<file path="config.mk">
export PLATFORM = asap7
export DESIGN_NAME = exec_unit
export DESIGN_NICKNAME = d
export VERILOG_FILES = /design/src/rtl/exec_unit.sv
export SDC_FILE = /design/constraint.sdc
export NUM_CORES = 1
export LEC_CHECK = 0
export BUFFER_PORTS_ARGS = -buffer_cell BUFx2_ASAP7_75t_R
export CORE_MARGIN = 1
export CORE_UTILIZATION = 54
export CORNER = WC
export DETAILED_ROUTE_END_ITERATION = 7
export GPL_TIMING_DRIVEN = 0
export PLACE_DENSITY = 0.84
export SLEW_MARGIN = 25
export SYNTH_ARGS = -nofsm -noshare
export SYNTH_HDL_FRONTEND = slang
export SYNTH_SLANG_ARGS = --single-unit
</file>
<file path="constraint.sdc">
# times in ps, capacitances in fF
create_clock -name clk -period 740 [get_ports clk]
set_clock_uncertainty 15 [all_clocks]
set_input_delay 74 -clock clk [delete_from_list [all_inputs] [get_ports clk]]
set_output_delay 74 -clock clk [all_outputs]
set_load 10 [all_outputs]
</file>
<file path="src/rtl/exec_unit.sv">
// Arithmetic, bitwise and jump-target units in parallel, each result registered: one-cycle latency.
// No enable or handshake: all three units accept new inputs every cycle, and outputs clear asynchronously on reset.
module exec_unit #(
  parameter int WIDTH = 8
) (
  input  logic             clk,
  input  logic             rst_n,
  input  logic [4:0]       aop,
  input  logic [WIDTH-1:0] x,
  input  logic [WIDTH-1:0] y,
  input  logic [WIDTH-1:0] s,
  output logic [WIDTH-1:0] o,
  output logic [WIDTH-1:0] os,
  input  logic [1:0]       bop,
  input  logic [WIDTH-1:0] bx,
  input  logic [WIDTH-1:0] by,
  output logic [WIDTH-1:0] boo,
  input  logic [WIDTH-1:0] pc,
  input  logic [WIDTH-1:0] val,
  input  logic             as,
  output logic [WIDTH-1:0] pcos
);

  localparam logic [4:0] AOP_RETX   = 5'd0;
  localparam logic [4:0] AOP_RETY   = 5'd1;
  localparam logic [4:0] AOP_ADD    = 5'd2;
  localparam logic [4:0] AOP_SUB    = 5'd3;
  localparam logic [4:0] AOP_CMP    = 5'd4;
  localparam logic [4:0] AOP_LSHIFT = 5'd5;

  logic [WIDTH-1:0] o_d, os_d, boo_d, pcos_d;
  logic [WIDTH-1:0] o_q, os_q, boo_q, pcos_q;
  logic [WIDTH-1:0] sum_w, diff_w, shl_w;

  assign sum_w  = x + y;
  assign diff_w = x - y;
  assign shl_w  = {x[WIDTH-2:0], 1'b0} + y;

  // Status bit1 is zero, bit0 is equal; everything else passes through from s.
  always_comb begin
    o_d  = '0;
    os_d = s;
    case (aop)
      AOP_RETX:   o_d = x;
      AOP_RETY:   o_d = y;
      AOP_ADD: begin
        o_d     = sum_w;
        os_d[1] = (sum_w == '0);
      end
      AOP_SUB: begin
        o_d     = diff_w;
        os_d[1] = (diff_w == '0);
      end
      AOP_CMP: begin
        o_d     = x;
        os_d[0] = (x == y);
      end
      AOP_LSHIFT: o_d = shl_w;
      default:    o_d = '0;
    endcase
  end

  always_comb begin
    boo_d = '0;
    case (bop)
      2'd0:    boo_d = bx & by;
      2'd1:    boo_d = bx | by;
      2'd2:    boo_d = bx ^ by;
      default: boo_d = ~(bx & by);
    endcase
  end

  assign pcos_d = as ? (pc - val) : (pc + val);

  always_ff @(posedge clk or negedge rst_n) begin
    if (!rst_n) begin
      o_q    <= '0;
      os_q   <= '0;
      boo_q  <= '0;
      pcos_q <= '0;
    end else begin
      o_q    <= o_d;
      os_q   <= os_d;
      boo_q  <= boo_d;
      pcos_q <= pcos_d;
    end
  end

  assign o    = o_q;
  assign os   = os_q;
  assign boo  = boo_q;
  assign pcos = pcos_q;

endmodule

</file>
# After elaboration in Yosys (flattened, before gate mapping)
# Index checks and enable logic that the tools add are counted.
[classes]
addsub = 5
eq_ne = 8
n_mux = 5
bitwise_logic = 4
n_reduce_logical = 5
[ops]
columns = ["op", "count"]
rows = [
  ["case mux 8 bit (5 select lines)", 1],
  ["adder 8 bit", 3],
  ["case mux 8 bit (3 select lines)", 1],
  ["logical NOT 8 bit", 2],
  ["subtractor 8 bit", 2],
  ["== test 5 x 2 -> 1 bit, second input constant", 2],
  ["== test 5 x 3 -> 1 bit, second input constant", 2],
  ["bitwise AND 8 bit", 1],
  ["== test 8 bit", 1],
  ["two-way mux 8 bit", 1],
  ["inverter 8 bit", 1],
  ["OR 8 bit", 1],
  ["XOR 8 bit", 1],
  ["== test 5 x 1 -> 1 bit, second input constant", 1],
  ["logical NOT 5 bit", 1],
  ["== test 2 x 1 -> 1 bit, second input constant", 1],
  ["== test 2 bit, second input constant", 1],
  ["logical NOT 2 bit", 1],
  ["case mux 1 bit (2 select lines)", 1],
  ["OR reduction 2 bit", 1],
  ["two-way mux 1 bit", 1],
]
[totals]
ff_bits = 32
in_bits = 66
output_inout_bits = 32
wordCells = 31

# Longest topological paths before layout
[depth]
depth_word = 3
depth_mapped = 13
ltp_nobuf = 12

# Worst setup path after synthesis
# No wires, ideal clock.
[synth_timing]
kind = "input-to-reg"
from = "input as"
to = "register pcos_q[7] (netlist: pcos[7])"
setup_time_ps = 36.5
arrival_time_ps = 592.7
required_time_ps = 688.5
setup_slack_ps = 95.8
cell_stages = 13
path_buffers = 1
cell_sequence = "BUFx2 > INVx1 > AND2x2 > XNOR2x2 > FAx1 > INVx1 > FAx1 > INVx1 > AO21x1 > AO33x2 > MAJx2 > MAJx2 > XNOR2x1"
[synth_via]
elab_chain_len = 1
[synth_lines]
columns = ["item", "line", "rtl"]
rows = [
  ["from (decl)", "20", "input logic as,"],
  ["two-way mux 8 bit", "73", "assign pcos_d = as ? (pc - val) : (pc + val);"],
  ["net pcos_d[7]", "31", "logic [WIDTH-1:0] o_d, os_d, boo_d, pcos_d;"],
  ["to (signal assigned)", "85", "pcos_q <= pcos_d;"],
  ["to (decl)", "32", "logic [WIDTH-1:0] o_q, os_q, boo_q, pcos_q;"],
]
# The timed path passes the listed nets, and every way through them passes these cells.

# Final worst setup path
# Ends and elaborated chain as after synthesis.

==> summary.txt <==
Status
  • Outcome: finished, final reports clean

Global routing
  • GRT Util Overall: 9.00%
  • Vias in the first global route: 3389
  • First-pass GRT wire length: 1470 um
  • GRT overflow: 0
  • Largest net degree at the start of global routing: 33

Placed design
  • # port buffers: 90
  • Global placer's final weighted congestion: 0.526
  • Post-DP HPWL: 760 um

Floorplanning
  • Ports: 98
  • # rows: 33
  • DIE AREA: 123 um2
  • Initial core utilization: 55.4%
  • Die height: 11.1 um
  • Core Area: 80.4 um2
  • Die Wd: 11.1 um

Drt
  • Vias: 3480
  • Iter 0 DRT Violations: 96
  • Post-DRT Antenna Nets: 0
  • Drt drc: 0
  • Via density: 6.26
  • First drt pass iteration count: 4
  • Wire per inst: 1.62 um
  • Final WL: 899 um

Setup path
  • CP bufs+invs: 4
  • Critical Path RT: 772 ps
  • WS Path Type: in -> reg
  • Crit-path cells: BUFx2, INVx1, AND2x2, XNOR2x2, FAx1, INVx1, FAx1, INVx1, AO21x1, AO33x2, MAJx2, MAJx2, XNOR2x1
  • Startpoint types: input port
  • CP max-delay cell: AO33x2
  • Critical Path Max Stage Delay: 65 ps
  • Crit-path max FO: 7
  • Critical path's top delay family: adder cells
  • Element type at the critical path end: flip-flop
  • Top cell by count, worst path: INVx1
  • Critical path arrival: 628 ps

Synthesis
  • Sequential element share of the synthesized area: 27.3%
  • Synthesized cell area: 44.5 um2
  • Avg Cell Area, Syn: 0.127 um2
  • Cell taking the most area after synthesis: DFFASRHQNx1
  • Post-synth top area share: 27.3%
  • Synthesis warning total: 1
  • Synthesized flop and latch total: 32
  • Synth unique cells: 36
  • Ranking of synthesized cells by area: DFFASRHQNx1, XNOR2x2, INVx1
  • Async SR Flop Fraction: 100%
  • Post-synth top flop: DFFASRHQNx1
  • Syn Inst Count: 349
  • Top-count cell post-synth: INVx1
  • Synth top cells by count: INVx1, DFFASRHQNx1, XNOR2x2, BUFx2, MAJx2

Timing
  • Final Hold Fails: 0
  • RSZ-0062 raised after global routing: no
  • Pins Over Slew Limit: 0
  • Slew HR: 33.6%
  • Total negative slack: 0 ps
  • Final setup viols: 0
  • Min Hold Slack: 7.65 ps
  • Max Fclk: 1680 MHz
  • Fin crit period: 596 ps
  • Slew @ Worst Pin: 213 ps
  • Final period utilization: 80.5%

Clocking
  • Postcts setup bufs: 0
  • Clk buf depth: 2
  • TritonCTS clock tree: built
  • Cts repair resizes: 0
  • Clock-pin slew on the worst setup and hold paths: 48 ps
  • H-tree level count: 2
  • Root buf cell: BUFx2
  • CTS buffer count: 5
  • Clk sink count: 32

Final layout
  • Area of the multi-input gates: 27.4 um2
  • Sequential cell area: 12.1 um2
  • Fillers: 436
  • Area grow syn2layout: 25.7%
  • Nets: 564
  • Share of layout cells above drive strength 1: 48.6%
  • Antenna diodes: 0

Power and ir drop
  • Leak: 516 nW
  • Max VDD drop: 857 uV
  • Power per Cell Area: 2540 nW/um2

Min path
  • Hold Path Sink: os[0]$_DFF_PN0_
  • HP Class: in -> reg
  • Hold depth: 2
  • HP Start: s[0]

Flow run
  • Max-Cap Viols: 0
==> per-layer routing <==
metal	vias up	GRT usage (%)	wire length (um)
M6	0	0	0
M7	-	0	0
M3	213	19.8	471
M4	52	2.89	101
M1	1376	-	-
M5	0	3.45	56
M2	1839	17.6	270
==> timing repair <==
item	CTS	global route
endpoints found under the hold margin	6	5
endpoints found under the setup margin	0	0
hold buffers	7	5
==> cell usage in the layout (no fill, tap or decap), drive strengths merged <==
cell type / count
NOR2: 9
AND2: 14
FA: 9
TIEHI: 32
AO22: 6
AOI21: 3
XNOR2: 33
BUF: 132
OA21: 4
AO222: 4
AND3: 12
OAI21: 5
AOI22: 1
OA211: 8
AO21: 16
NOR3: 4
AO32: 4
AO221: 11
XOR2: 8
NAND3: 2
AND4: 3
NAND2: 16
OR2: 7
OR3: 15
DFFASRHQN: 32
INV: 72
AO31: 3
OR4: 2
MAJ: 21
AO33: 1
AND5: 1
==> registers in the layout, indices dropped and copies added, names as in the netlist <==
| name | count |
|---|---|
| boo | 8 |
| o | 8 |
| os | 8 |
| pcos | 8 |
==> cells by family (layout without fill, tap and decap cells) <==
family / Yosys count / in the layout / synth area share (%)
compound gates: 66 / 66 / 18.5
xor+xnor: 41 / 41 / 14.8
fa+ha+maj: 30 / 30 / 10.3
buf+inv: 94 / 204 / 11.0
flops: 32 / 32 / 27.3
other cells: 1 / 32 / 0.0983
simple gates: 85 / 85 / 18.0
==> final cells by class <==
class / instances / share of cell area [%]
Multi-Input combinational cell: 222 / 49.0
Sequential cell: 32 / 21.7
Inverter: 70 / 5.50
Tap cell: 66 / 3.44
Clock buffer: 6 / 1.02
Tie cell: 32 / 2.50
Timing Repair Buffer: 102 / 13.3
Clock inverter: 2 / 0.287
Buffer: 24 / 3.28
==> metrics by stage <==
step | setup slack (ps) | utilization (%) | area [um2] | total power [mW] | cells
2_1_floorplan | 95.8 | - | 45.8 | 0.101 | 380
3_3_place_gp | 71.1 | 67.6 | 54.3 | 0.117 | 536
5_1_grt | 132 | 69.6 | 55.9 | 0.147 | 556
3_5_place_dp | 62.6 | 67.6 | 54.3 | 0.118 | 536
4_1_cts | 146 | 69.2 | 55.6 | 0.142 | 551
6_report | 144 | 69.6 | 55.9 | 0.142 | 556
==> power by group <==
part           switching, mW  leakage [nW]  internal, mW
clock network         0.0137          11.4        0.0108
logic                 0.0448           429        0.0333
registers            0.00136          76.2        0.0376
total                 0.0599           516        0.0817
==> worst max-delay path by stage <==
stage,depth (start not counted),startpoint,slack (ps),endpoint
floorplan,13,as,96,pcos[7]$_DFF_PN0_
global placement,13,as,71,pcos[7]$_DFF_PN0_
detailed placement,13,as,63,pcos[7]$_DFF_PN0_
CTS,13,as,146,pcos[7]$_DFF_PN0_
global route,13,as,132,pcos[7]$_DFF_PN0_
finish,13,as,144,pcos[7]$_DFF_PN0_
No activity file was read; power rests on OpenSTA's default activity.
